### config.mk
export PLATFORM = asap7
export DESIGN_NAME = midi_note_gen
export DESIGN_NICKNAME = d
export VERILOG_FILES = /design/src/rtl/midi_pkg.sv /design/src/rtl/midi_note_gen_debounce.sv /design/src/rtl/midi_note_gen.sv
export SDC_FILE = /design/constraint.sdc
export NUM_CORES = 1
export LEC_CHECK = 0
export ABC_AREA = 1
export BUFFER_PORTS_ARGS = -buffer_cell BUFx2_ASAP7_75t_R
export CORE_UTILIZATION = 55
export CORNER = BC
export CTS_CLUSTER_DIAMETER = 10
export CTS_CLUSTER_SIZE = 14
export DETAILED_ROUTE_END_ITERATION = 6
export HOLD_SLACK_MARGIN = 15.0
export PLACE_DENSITY = 0.77
export SETUP_SLACK_MARGIN = 50.0
export SLEW_MARGIN = 20
export SYNTH_ARGS = -nofsm -noshare
export SYNTH_HDL_FRONTEND = slang
export SYNTH_SLANG_ARGS = --single-unit
### constraint.sdc
# times in ps, capacitances in fF
create_clock -name clk -period 180 [get_ports clk]
set_input_delay 9 -clock clk [delete_from_list [all_inputs] [get_ports clk]]
set_output_delay 9 -clock clk [all_outputs]
set_load 5 [all_outputs]
### src/rtl/midi_pkg.sv
// Shared message type and helpers for the button-to-MIDI note path.
package midi_pkg;

   typedef struct packed {
      logic [7:0] status;
      logic [7:0] data1;
      logic [7:0] data2;
   } midi_msg_t;

   localparam logic [3:0] MIDI_NOTE_ON  = 4'h9;
   localparam logic [3:0] MIDI_NOTE_OFF = 4'h8;

   function automatic midi_msg_t make_note_msg(input logic       note_on,
                                               input logic [3:0] chan,
                                               input logic [7:0] note,
                                               input logic [7:0] vel);
      midi_msg_t m;
      m.status = {(note_on ? MIDI_NOTE_ON : MIDI_NOTE_OFF), chan};
      m.data1  = {1'b0, note[6:0]};
      m.data2  = note_on ? {1'b0, vel[6:0]} : 8'h00;
      return m;
   endfunction

endpackage

### src/rtl/midi_note_gen_debounce.sv
// Per-button 2-flop synchronizer and stability counter producing a debounced level
// plus single-cycle rise/fall strobes that coincide with the debounced update edge.
module btn_debounce #(
   parameter int unsigned DEBOUNCE_CNT = 1_000_000
) (
   input  logic clk,
   input  logic rst,
   input  logic btn,
   output logic level,
   output logic rise,
   output logic fall
);

   localparam int unsigned CNT_W = (DEBOUNCE_CNT > 1) ? $clog2(DEBOUNCE_CNT) : 1;
   localparam logic [CNT_W-1:0] CNT_LAST = CNT_W'(DEBOUNCE_CNT - 1);

   logic             sync1;
   logic             sync2;
   logic             state;
   logic [CNT_W-1:0] cnt;
   logic             settle;

   // With a 1-bit level, any change of the synced value while it differs from the
   // debounced state makes it equal again, so the equality test also covers bounce.
   assign settle = (sync2 != state) && (cnt == CNT_LAST);

   always_ff @(posedge clk or negedge rst) begin
      if (!rst) begin
         sync1 <= 1'b0;
         sync2 <= 1'b0;
         state <= 1'b0;
         cnt   <= '0;
      end else begin
         sync1 <= btn;
         sync2 <= sync1;
         if (sync2 == state) begin
            cnt <= '0;
         end else if (settle) begin
            state <= sync2;
            cnt   <= '0;
         end else begin
            cnt <= cnt + CNT_W'(1);
         end
      end
   end

   assign level = state;
   assign rise  = settle &  sync2;
   assign fall  = settle & ~sync2;

endmodule

### src/rtl/midi_note_gen.sv
// Debounced buttons -> pending Note-On/Off flags -> fixed-priority arbiter -> message FIFO
// offered to the MIDI serializer on a valid/ready interface.
module midi_note_gen
   import midi_pkg::*;
#(
   parameter int unsigned N_BTN        = 4,
   parameter int unsigned DEBOUNCE_CNT = 1_000_000,
   parameter int unsigned CHANNEL      = 0,
   parameter int unsigned BASE_NOTE    = 60,
   parameter int unsigned VELOCITY     = 100,
   parameter int unsigned FIFO_DEPTH   = 4
) (
   input  logic             clk,
   input  logic             rst,
   input  logic [N_BTN-1:0] btn,
   output logic             msg_valid,
   input  logic             msg_ready,
   output logic [7:0]       msg_status,
   output logic [7:0]       msg_data1,
   output logic [7:0]       msg_data2,
   output logic             busy
);

   localparam int unsigned PW   = $clog2(FIFO_DEPTH);
   localparam int unsigned CW   = PW + 1;
   localparam int unsigned IDXW = (N_BTN > 1) ? $clog2(N_BTN) : 1;

   if (N_BTN < 1 || N_BTN > 8 || DEBOUNCE_CNT < 1 || CHANNEL > 15 ||
       BASE_NOTE + N_BTN - 1 > 127 || VELOCITY < 1 || VELOCITY > 127 ||
       FIFO_DEPTH < 2 || (FIFO_DEPTH & (FIFO_DEPTH - 1)) != 0) begin : g_param_err
      $error("midi_note_gen: parameter out of range");
   end

   logic [N_BTN-1:0] db_level;
   logic [N_BTN-1:0] db_rise;
   logic [N_BTN-1:0] db_fall;

   for (genvar i = 0; i < N_BTN; i++) begin : g_btn
      btn_debounce #(.DEBOUNCE_CNT(DEBOUNCE_CNT)) u_db (
         .clk   (clk),
         .rst   (rst),
         .btn   (btn[i]),
         .level (db_level[i]),
         .rise  (db_rise[i]),
         .fall  (db_fall[i])
      );
   end

   logic [N_BTN-1:0] pend_on;
   logic [N_BTN-1:0] pend_off;
   logic [N_BTN-1:0] pend_on_nxt;
   logic [N_BTN-1:0] pend_off_nxt;
   logic [N_BTN-1:0] grant;
   logic [N_BTN-1:0] served;
   logic [N_BTN-1:0] on_evt;
   logic [N_BTN-1:0] off_evt;
   logic [IDXW-1:0]  sel_idx;
   logic             sel_found;
   logic             sel_on;

   midi_msg_t        mem [FIFO_DEPTH];
   logic [PW-1:0]    head;
   logic [PW-1:0]    tail;
   logic [CW-1:0]    count;
   logic             full;
   logic             push;
   logic             pop;
   midi_msg_t        push_msg;
   midi_msg_t        head_msg;

   // The debounced level is still the old value on the update edge.
   assign on_evt  = (db_rise | db_fall) & ~db_level;
   assign off_evt = (db_rise | db_fall) &  db_level;

   always_comb begin
      grant     = '0;
      sel_idx   = '0;
      sel_found = 1'b0;
      sel_on    = 1'b0;
      for (int unsigned i = 0; i < N_BTN; i++) begin
         if (!sel_found && (pend_on[i] || pend_off[i])) begin
            grant[i]  = 1'b1;
            sel_idx   = IDXW'(i);
            sel_found = 1'b1;
            sel_on    = pend_on[i];
         end
      end
   end

   assign full     = (count == CW'(FIFO_DEPTH));
   assign push     = sel_found && !full;
   assign served   = push ? grant : '0;
   assign push_msg = make_note_msg(sel_on, 4'(CHANNEL),
                                   8'(BASE_NOTE) + 8'(sel_idx), 8'(VELOCITY));

   // A flag being pushed this cycle is retired first, so a new event on the same
   // button sets its own flag rather than cancelling one already queued.
   always_comb begin
      pend_on_nxt  = pend_on  & ~served;
      pend_off_nxt = pend_off & ~served;
      for (int unsigned i = 0; i < N_BTN; i++) begin
         if (on_evt[i]) begin
            if (pend_off_nxt[i]) pend_off_nxt[i] = 1'b0;
            else                 pend_on_nxt[i]  = 1'b1;
         end else if (off_evt[i]) begin
            if (pend_on_nxt[i])  pend_on_nxt[i]  = 1'b0;
            else                 pend_off_nxt[i] = 1'b1;
         end
      end
   end

   always_ff @(posedge clk or negedge rst) begin
      if (!rst) begin
         pend_on  <= '0;
         pend_off <= '0;
      end else begin
         pend_on  <= pend_on_nxt;
         pend_off <= pend_off_nxt;
      end
   end

   assign pop = msg_valid && msg_ready;

   always_ff @(posedge clk or negedge rst) begin
      if (!rst) begin
         mem   <= '{default: '0};
         head  <= '0;
         tail  <= '0;
         count <= '0;
      end else begin
         if (push) begin
            mem[tail] <= push_msg;
            tail      <= tail + PW'(1);
         end
         if (pop) head <= head + PW'(1);
         if (push && !pop)      count <= count + CW'(1);
         else if (!push && pop) count <= count - CW'(1);
      end
   end

   assign head_msg   = mem[head];
   assign msg_valid  = (count != '0);
   assign msg_status = head_msg.status;
   assign msg_data1  = head_msg.data1;
   assign msg_data2  = head_msg.data2;
   assign busy       = msg_valid || (|pend_on) || (|pend_off);

endmodule
==> results of run 1 <==
## state kept, by name, indices dropped and copies added (netlist names)
| name | count |
|---|---|
| count | 3 |
| g_btn.u_db.cnt | 80 |
| g_btn.u_db.level | 4 |
| g_btn.u_db.sync1 | 4 |
| g_btn.u_db.sync2 | 4 |
| head | 2 |
| mem | 16 |
| pend_off | 4 |
| pend_on | 4 |
| tail | 2 |
## synth_stat cells (all sizes together), types with 4 or more instances
cell and n:
OR4 11, DFFASRHQN 123, XOR2 25, AOI21 22, AND3 57, OAI21 29, AO21 38, OR2 5
OA21 19, INV 104, BUF 30, NAND3 20, NOR2 96, NAND2 83, AND4 9, AND2 27
NOR3 4
## kinds of logic after synthesis
| kind of cell | Yosys count | synth area share |
|---|---|---|
| other | 2 | 0.000877 |
| buffers and inverters | 134 | 0.0698 |
| and+or+nand+nor | 312 | 0.305 |
| xor gates and xnor gates | 26 | 0.0419 |
| AOI/OAI and AO/OA | 110 | 0.115 |
| DFF | 123 | 0.467 |
## layout by cell type (no fill, tap or decap), types with 26 or more instances in the layout
| master | n |
|---|---|
| AND3x1 | 49 |
| AO21x1 | 33 |
| BUFx2 | 45 |
| BUFx3 | 132 |
| BUFx6f | 51 |
| DFFASRHQNx1 | 123 |
| INVx1 | 78 |
| NAND2x1 | 57 |
| NAND2x2 | 26 |
| NOR2x1 | 68 |
| NOR2x2 | 28 |
| OAI21x1 | 29 |
| TIEHIx1 | 123 |
## where the power goes
part	switching (mW)	internal (mW)
Combinational	0.418	0.391
Clock	0.418	0.843
Sequential	0.0265	0.643
Total	0.862	1.88
## critical path: cells and delay by family (launching register included)
kind	cells	cell delay [ps]
and+or+nand+nor	3	69
DFF	1	43
buffers and inverters	3	31
## layout make-up
type / instances / share of cell area
Clock buffer: 29 / 0.0395
Clock inverter: 2 / 0.00126
Inverter: 104 / 0.0367
Multi-Input combinational cell: 448 / 0.363
Sequential cell: 123 / 0.337
Tap cell: 98 / 0.0206
Tie cell: 136 / 0.0429
Timing Repair Buffer: 225 / 0.159
Timing Repair inverter: 1 / 0.000421
## per-layer routing
metal | vias to the layer above | part of all wire
M1 | 2786 | -
M4 | 31 | 0.075
M5 | 0 | 0.021
M3 | 372 | 0.57
M6 | 0 | 0
M2 | 4055 | 0.34
M7 | - | 0
## path summary, 6_finish.rpt
| kind | start | to | slack [ps] | cells past startpoint |
|---|---|---|---|---|
| max | pend_off[2] | busy | -34 | 6 |
| min | btn[2] | g_btn[2].u_db.sync1 | 18 | 7 |
| max reg2reg | pend_on[2] | mem[56] | -31 | 10 |
| min reg2reg | g_btn[3].u_db.sync1 | g_btn[3].u_db.sync2 | 30 | 1 |
| max in group asynchronous | rst | g_btn[1].u_db.sync1 | 94 | 7 |
| min in group asynchronous | rst | g_btn[0].u_db.cnt[7] | 21 | 6 |
## what timing repair did
action	CTS	global route
gates cloned	1	0
gates resized for setup	98	36
hold endpoints to repair	132	1
setup endpoints to repair	126	123
hold buffers	35	1
setup buffers	59	26
pin swaps	89	62
## through the flow
step | cells | util
4_1_cts | 1139 | 0.758
3_3_place_gp | 1013 | 0.660
2_1_floorplan | 841 | -
6_report | 1166 | 0.782
5_1_grt | 1166 | 0.782
3_5_place_dp | 1013 | 0.660
==> summary.txt, run 1 <==
Outcome - finished, violations left
Failing checks - negative setup slack
Most Crowded Layer GR - M3
Multi-input logic area - 50.2 um2
#FFs+latches synth - 123
Fin. max-slew vios - 0
Max FO, Critical Path - 2
Die width - 15.5 um
Final Cycle Share - 1.19
Routed wl M4 - 144 um
Pwr dens - 19800 nW/um2
Slew at the pin with the worst max-slew slack - 126 ps
Final Hold Fails - 0
FP Rows - 49
WL/cell - 1.65 um
Cell variety after synth - 30
Setup WS pre-CTS - -9.77 ps
Setup TNS Final - -965 ps
Slowest cell on the critical path - DFFASRHQNx1
Most area-consuming cells after synthesis - DFFASRHQNx1 47%, NOR2x1 7.5%, NAND2x1 6.8%
Clock root cell - BUFx4
Detailed placer's ending HPWL - 1.24 mm
# port buffers - 19
Design Area, Final - 139 um2
Worst min path class - input port to flop
Crit path kind - flop to primary output
WL final - 1.93 mm
Cell Chain, Critical Path - AND2x2 > AND3x4 > BUFx6f > INVx2 > OR4x2 > BUFx6f
Register area - 46.6 um2
Worst relative slew slack - 0.607
Ports - 33
M2 Wirelength - 652 um
Worst-Skew Late Latency - 62 ps
ANT nets after route - 0
First-pass GRT wire length - 3.07 mm
# fillers - 732
Worst setup margin - -34.3 ps
Yosys top cell by area - DFFASRHQNx1
Die height - 15.5 um
Setup-failing EPs final - 66
Tmin final - 214 ps
Via density - 6.21
Diode count - 0
M2 GRT Util - 0.204
Post-synth top area share - 0.467
Clock tree buffer depth - 2
Gr ovfl total - 0
FFs w/ async S/R, synth - 1.00
Drt initial violations - 132
Clock Skew - 3.41 ps
Initial core utilization - 0.563
CP dominant cell by count - BUFx6f
Pin count of the biggest net entering global routing - 34
M4 Use GR - 0.0240
Worst hold slack - 17.7 ps
Core Area - 177 um2
DIE AREA - 239 um2
Synth warn - 1
TritonCTS Buffers - 17
WP data arrival - 205 ps
GRT Total Usage - 0.0962
Power consumption - 2.74 mW
Critical Path RT - 171 ps
Max incr delay on CP - 43 ps
Layout cell share with drive strength beyond 1 - 0.409
CTS clk-pin slew, worst paths - 11 ps
H-tree lvl count - 4
Area delta synth->final - 38.9%
Final net count - 1063
CTS tree - built
Setup crit end kind - primary output
VDD IR max - 0.00751 V
Final routed DRC violation total - 0
Sequential area share after synthesis - 0.467
Critical Path Start Type - flop
Post-synth top flop - DFFASRHQNx1
Max Clock Freq - 4670 MHz
Routed via count - 7244
Post-Synthesis Cells - 707
Routability Congestion - 0.564
Leak pwr - 85.1 nW
Sink Count - 123
DRT Pass-1 Iters - 4
Max cap viols - 0
RSZ-0062 raised after global routing - true
Dpl cell area - 117 um2
WL M3 - 1.09 mm
Mapped cell area - 99.8 um2
Vias in the first global route - 6863
Mean area per synthesized cell - 0.141 um2
GR Layer Usage M3 - 0.214
Power figures use the tool's default switching activity.
==> run 2, diff against run 1 <==
--- a/config.mk
+++ b/config.mk
@@ -13,7 +13,7 @@
 export CTS_CLUSTER_SIZE = 14
 export DETAILED_ROUTE_END_ITERATION = 6
 export HOLD_SLACK_MARGIN = 15.0
-export PLACE_DENSITY = 0.77
+export PLACE_DENSITY_LB_ADDON = 0.1
 export SETUP_SLACK_MARGIN = 50.0
 export SLEW_MARGIN = 20
 export SYNTH_ARGS = -nofsm -noshare
==> run 2 against run 1 <==
  * Fmax grew 0.27%
  * Largest power group unchanged
  * Worst setup slack gained 0.57 ps
  * Global-route usage shrank 0.23 points
  * Clock skew grew 1.3 ps
  * Critical path type unchanged
  * Sequential share of layout area grew 0.15 points
  * Largest cell class unchanged
  * The run still ends with negative setup slack unresolved
==> summary.txt, run 2 (synthesized netlist as in run 1, its figures left out) <==
WL final - 1.80 mm
Fin. max-slew vios - 0
Diode count - 0
Failing checks - negative setup slack
WP data arrival - 205 ps
Core Area - 177 um2
Clock Skew - 4.71 ps
First-pass GRT wire length - 3.03 mm
Cell Chain, Critical Path - AND2x2 > AND3x4 > BUFx6f > INVx2 > OR4x2 > BUFx6f
Routed via count - 6996
Max FO, Critical Path - 2
Outcome - finished, violations left
Critical Path RT - 171 ps
Max Clock Freq - 4680 MHz
Largest regs - g_btn.u_db.cnt (80), mem (16)
Final Hold Fails - 0
Critical Path Start Type - flop
Max cap viols - 0
Clock tree buffer depth - 2
Vias in the first global route - 6787
Worst relative slew slack - 0.828
# port buffers - 19
WL/cell - 1.53 um
CP dominant cell by count - BUFx6f
Final Cycle Share - 1.19
Setup TNS Final - -663 ps
Worst setup margin - -33.7 ps
Commonest non-fill, non-tap cells in the layout - 140 x BUFx3, 123 x DFFASRHQNx1, 123 x TIEHIx1
Pin count of the biggest net entering global routing - 34
R2R setup slack - -19 ps
Setup crit end kind - primary output
Largest register by flop count - g_btn.u_db.cnt
M2 Wirelength - 651 um
Crit Reg-Reg Endpoint - mem[68]
Routed wl M4 - 109 um
Area delta synth->final - 38.2%
Ports - 33
WL M3 - 1.01 mm
Hold_sp - btn[1]
Tmin final - 214 ps
Max incr delay on CP - 42 ps
RSZ-0062 raised after global routing - true
Pwr dens - 18700 nW/um2
Drt initial violations - 99
Worst Reg-to-Reg Cells - 9
WP buf/inv - 3
Commonest non-fill, non-tap cell in the layout - BUFx3
Die height - 15.5 um
Crit path kind - flop to primary output
Leak pwr - 85.0 nW
VDD IR max - 0.00830 V
Design Area, Final - 138 um2
Max reg flops - 80
Dpl cell area - 117 um2
Largest delay share family, worst path - simple AND/OR/NAND/NOR gates
Detailed placer's ending HPWL - 1.24 mm
Slowest cell on the critical path - DFFASRHQNx1
GRT Total Usage - 0.0939
Sink Count - 123
Worst-Skew Late Latency - 62 ps
DIE AREA - 239 um2
Via density - 5.96
Post-layout util - 0.779
Routability Congestion - 0.576
Setup-failing EPs final - 54
Gr ovfl total - 0
CTS clk-pin slew, worst paths - 12 ps
Hold path depth - 7
FP Rows - 49
Clock root cell - BUFx4
Final net count - 1069
Slew at the pin with the worst max-slew slack - 54.9 ps
Initial core utilization - 0.563
TritonCTS Buffers - 17
H-tree lvl count - 4
Final routed DRC violation total - 0
Hold path endpoint - g_btn[1].u_db.sync1
Die width - 15.5 um
Worst min path class - input port to flop
ANT nets after route - 0
RR Startpoint - pend_on[0]
Worst hold slack - 18.6 ps
DRT Pass-1 Iters - 3
Layout cell share with drive strength beyond 1 - 0.406
CTS tree - built
-- run 2: cell count changes in the layout (fill, tap and decap cells not counted), sizes merged --
cell | before | now
BUF | 254 | 256
INV | 107 | 112
-- run 2: layer usage --
metal	part of all wire	vias to the layer above	GRT usage
M5	0.015	0	0.0193
M7	0	-	0
M4	0.061	31	0.0223
M1	-	2797	-
M3	0.56	265	0.211
M6	0	0	0
M2	0.36	3903	0.202
-- run 2: worst reg2reg max path: stages, from the launching register on --
cell	delay (ps)
DFFASRHQNx1	43
AND2x2	20
AND3x4	21
BUFx6f	13
AOI21x1	13
BUFx6f	20
AND3x1	23
BUFx6f	17
NAND2x2	7
OAI21x1	6
-- run 2: per-stage QoR --
stage / std cells / power (mW) / worst slack (ps)
floorplan: 841 / 1.24 / -8.89
global placement: 1015 / 1.27 / -3.93
detailed placement: 1015 / 1.28 / -7.71
CTS: 1140 / 2.56 / -34.8
global route: 1173 / 2.65 / -40.3
finish: 1173 / 2.57 / -33.7
-- run 2: worst max path at each step --
stage | start | to | slack (ps) | cells after the start
after floorplan | g_btn[0].u_db.cnt[0] | g_btn[0].u_db.cnt[14] | -9 | 9
after global placement | g_btn[0].u_db.cnt[1] | g_btn[0].u_db.cnt[14] | -4 | 9
after detailed placement | g_btn[3].u_db.cnt[0] | g_btn[3].u_db.level | -8 | 7
after CTS | pend_on[0] | busy | -35 | 6
after global routing | head[0] | msg_data1[5] | -40 | 5
final | pend_off[1] | busy | -34 | 6
-- run 2: area by class of cell --
cell class	instances	area, um2
Clock buffer	24	4.34
Inverter	104	5.06
Tie cell	136	5.95
Timing Repair Buffer	232	22.5
Multi-Input combinational cell	448	49.9
Clock inverter	8	0.714
Fill cell	842	39.2
Tap cell	98	2.86
Sequential cell	123	46.6
-- run 2: power breakdown --
group / internal [mW] / leakage (nW) / switching, mW / total, mW
combinational: 0.371 / 67.9 / 0.405 / 0.777
clock: 0.684 / 4.56 / 0.446 / 1.13
sequential: 0.642 / 12.5 / 0.0262 / 0.668
total: 1.70 / 85.0 / 0.877 / 2.57
-- run 2: repair_timing --
action | 4_1_cts | 5_1_grt
setup buffers | 54 | 33
cloned | 1 | 0
setup endpoints to repair | 126 | 126
hold endpoints to repair | 132 | 0
hold buffers | 38 | 0
gates resized for setup | 88 | 33
pin swaps | 81 | 55
==> run 3, diff against run 2 <==
--- a/config.mk
+++ b/config.mk
@@ -9,11 +9,14 @@
 export BUFFER_PORTS_ARGS = -buffer_cell BUFx2_ASAP7_75t_R
 export CORE_UTILIZATION = 55
 export CORNER = BC
+export CTS_BUF_LIST = BUFx4_ASAP7_75t_R
 export CTS_CLUSTER_DIAMETER = 10
 export CTS_CLUSTER_SIZE = 14
 export DETAILED_ROUTE_END_ITERATION = 6
 export HOLD_SLACK_MARGIN = 15.0
+export MAX_ROUTING_LAYER = M5
 export PLACE_DENSITY_LB_ADDON = 0.1
+export RECOVER_POWER = 50
 export SETUP_SLACK_MARGIN = 50.0
 export SLEW_MARGIN = 20
 export SYNTH_ARGS = -nofsm -noshare
==> run 3 against run 2 <==
  * Largest power group is now combinational logic
  * Register-to-register slack got worse by 9 ps
  * Critical endpoint unchanged
  * Power decreased by 16%
  * The flow still finishes with violations (negative setup slack)
  * Critical path depth unchanged
  * Design area decreased by 2.6%
  * Largest cell class unchanged
==> summary.txt, run 3 (synthesized netlist as in run 1, its figures left out) <==
FP Rows - 49
Diode count - 0
RR Startpoint - pend_off[2]
Layout cell share with drive strength beyond 1 - 0.401
Final Cycle Share - 1.16
Final net count - 1060
Leak pwr - 80.0 nW
Power consumption - 2.16 mW
Max reg flops - 80
Worst relative slew slack - 0.670
Outcome - finished, violations left
Worst min path class - input port to async pin
Setup crit end kind - primary output
DIE AREA - 239 um2
ANT nets after route - 0
R2R setup slack - -28 ps
Register area - 46.6 um2
Critical Path Start Type - flop
VDD IR max - 0.00710 V
WL/cell - 1.55 um
Final routed DRC violation total - 0
Die width - 15.5 um
WL final - 1.80 mm
Detailed placer's ending HPWL - 1.23 mm
Routed via count - 6918
Worst setup margin - -29.4 ps
# port buffers - 19
Setup-failing EPs final - 49
Worst-Skew Late Latency - 55 ps
Multi-input logic area - 49.9 um2
Commonest non-fill, non-tap cell in the layout - BUFx3
Initial core utilization - 0.563
Max FO, Critical Path - 4
Critical Path RT - 171 ps
TritonCTS Buffers - 17
Gr ovfl total - 0
Largest delay share family, worst path - simple AND/OR/NAND/NOR gates
Routability Congestion - 0.608
Max incr delay on CP - 44 ps
Crit Reg-Reg Endpoint - mem[68]
Worst Reg-to-Reg Cells - 10
Vias in the first global route - 6727
M2 Wirelength - 662 um
GRT Total Usage - 0.123
CP dominant cell by count - BUFx6f
Largest regs - g_btn.u_db.cnt (80), mem (16)
Failing checks - negative setup slack
Ports - 33
Clock Skew - 3.92 ps
Max cap viols - 0
Final Hold Fails - 0
CTS tree - built
Fin. max-slew vios - 0
Pin count of the biggest net entering global routing - 31
RSZ-0062 raised after global routing - true
Core Area - 177 um2
Pwr dens - 16100 nW/um2
Drt initial violations - 175
Via density - 5.95
Area delta synth->final - 34.6%
WP data arrival - 200 ps
Clock root cell - BUFx4
Tmin final - 209 ps
First-pass GRT wire length - 3.02 mm
# fillers - 854
Max Clock Freq - 4780 MHz
Setup TNS Final - -772 ps
Slew at the pin with the worst max-slew slack - 106 ps
Worst hold slack - 14.7 ps
Commonest non-fill, non-tap cells in the layout - 138 x BUFx3, 123 x DFFASRHQNx1, 123 x TIEHIx1
Post-layout util - 0.758
Die height - 15.5 um
WP buf/inv - 3
Cell Chain, Critical Path - AND2x2 > AND3x4 > BUFx6f > INVx2 > OR4x2 > BUFx6f
DRT Pass-1 Iters - 4
H-tree lvl count - 4
Largest register by flop count - g_btn.u_db.cnt
WL M3 - 996 um
Sink Count - 123
Crit path kind - flop to primary output
Routed wl M4 - 111 um
CTS clk-pin slew, worst paths - 16 ps
Clock tree buffer depth - 2
Slowest cell on the critical path - DFFASRHQNx1
[run 3: cell types whose count changed in the layout (fill, tap and decap cells not counted), moves of 3 or more]
cell	before	now
BUFx4	1	19
BUFx10	16	0
INVx2	15	26
BUFx6f	48	41
INVx4	5	1
BUFx8	3	0
INVx5	3	0
[run 3: per-stage QoR]
step           setup WS, ps  instance area (um2)  std cells
2_1_floorplan         -8.89                  108        841
3_3_place_gp          -3.97                  117       1013
3_5_place_dp          -6.76                  117       1013
4_1_cts               -30.8                  130       1131
5_1_grt               -36.9                  134       1163
6_report              -29.4                  134       1163
[run 3: layout make-up]
| cell class | count | share of cell area |
|---|---|---|
| clock buffers | 19 | 0.0144 |
| clock inverters | 12 | 0.00554 |
| inverters | 104 | 0.0377 |
| multi-input cells | 448 | 0.371 |
| flip-flops and latches | 123 | 0.347 |
| well taps | 98 | 0.0213 |
| tie cells | 136 | 0.0443 |
| repair buffers | 223 | 0.158 |
[run 3: worst reg2reg max path: stages, from the launching register on]
cell and delay, ps:
DFFASRHQNx1 43, AND2x2 20, AND3x4 21, BUFx3 13
BUFx6f 11, AOI21x1 13, BUFx6f 19, AND3x1 21
BUFx6f 17, NAND2x2 8, OAI21x1 6
[run 3: layer usage]
layer / global-route usage / share of wire / up-vias
M5: 0.0205 / 0.016 / 0
M4: 0.0218 / 0.062 / 27
M6: - / 0 / 0
M1: - / - / 2778
M3: 0.206 / 0.55 / 261
M7: - / 0 / -
M2: 0.210 / 0.37 / 3852
[run 3: worst max path at each step]
stage / startpoint / endpoint / cells after the start
floorplan: g_btn[0].u_db.cnt[0] / g_btn[0].u_db.cnt[14] / 9
global placement: g_btn[0].u_db.cnt[1] / g_btn[0].u_db.cnt[14] / 9
detailed placement: g_btn[0].u_db.cnt[1] / g_btn[0].u_db.cnt[14] / 9
CTS: pend_on[1] / busy / 6
global route: pend_off[1] / busy / 6
finish: pend_off[0] / busy / 6
[run 3: timing repair]
item / 4_1_cts / 5_1_grt
hold endpoints to repair: 132 / 0
setup buffers: 53 / 31
gates resized for setup: 85 / 36
setup endpoints to repair: 128 / 127
gates cloned: 2 / 1
hold buffers: 32 / 0
pin swaps: 86 / 65
[run 3: power by group]
group / switching (mW) / internal (mW)
Clock: 0.380 / 0.273
Sequential: 0.0278 / 0.639
Combinational: 0.421 / 0.422
Total: 0.829 / 1.33
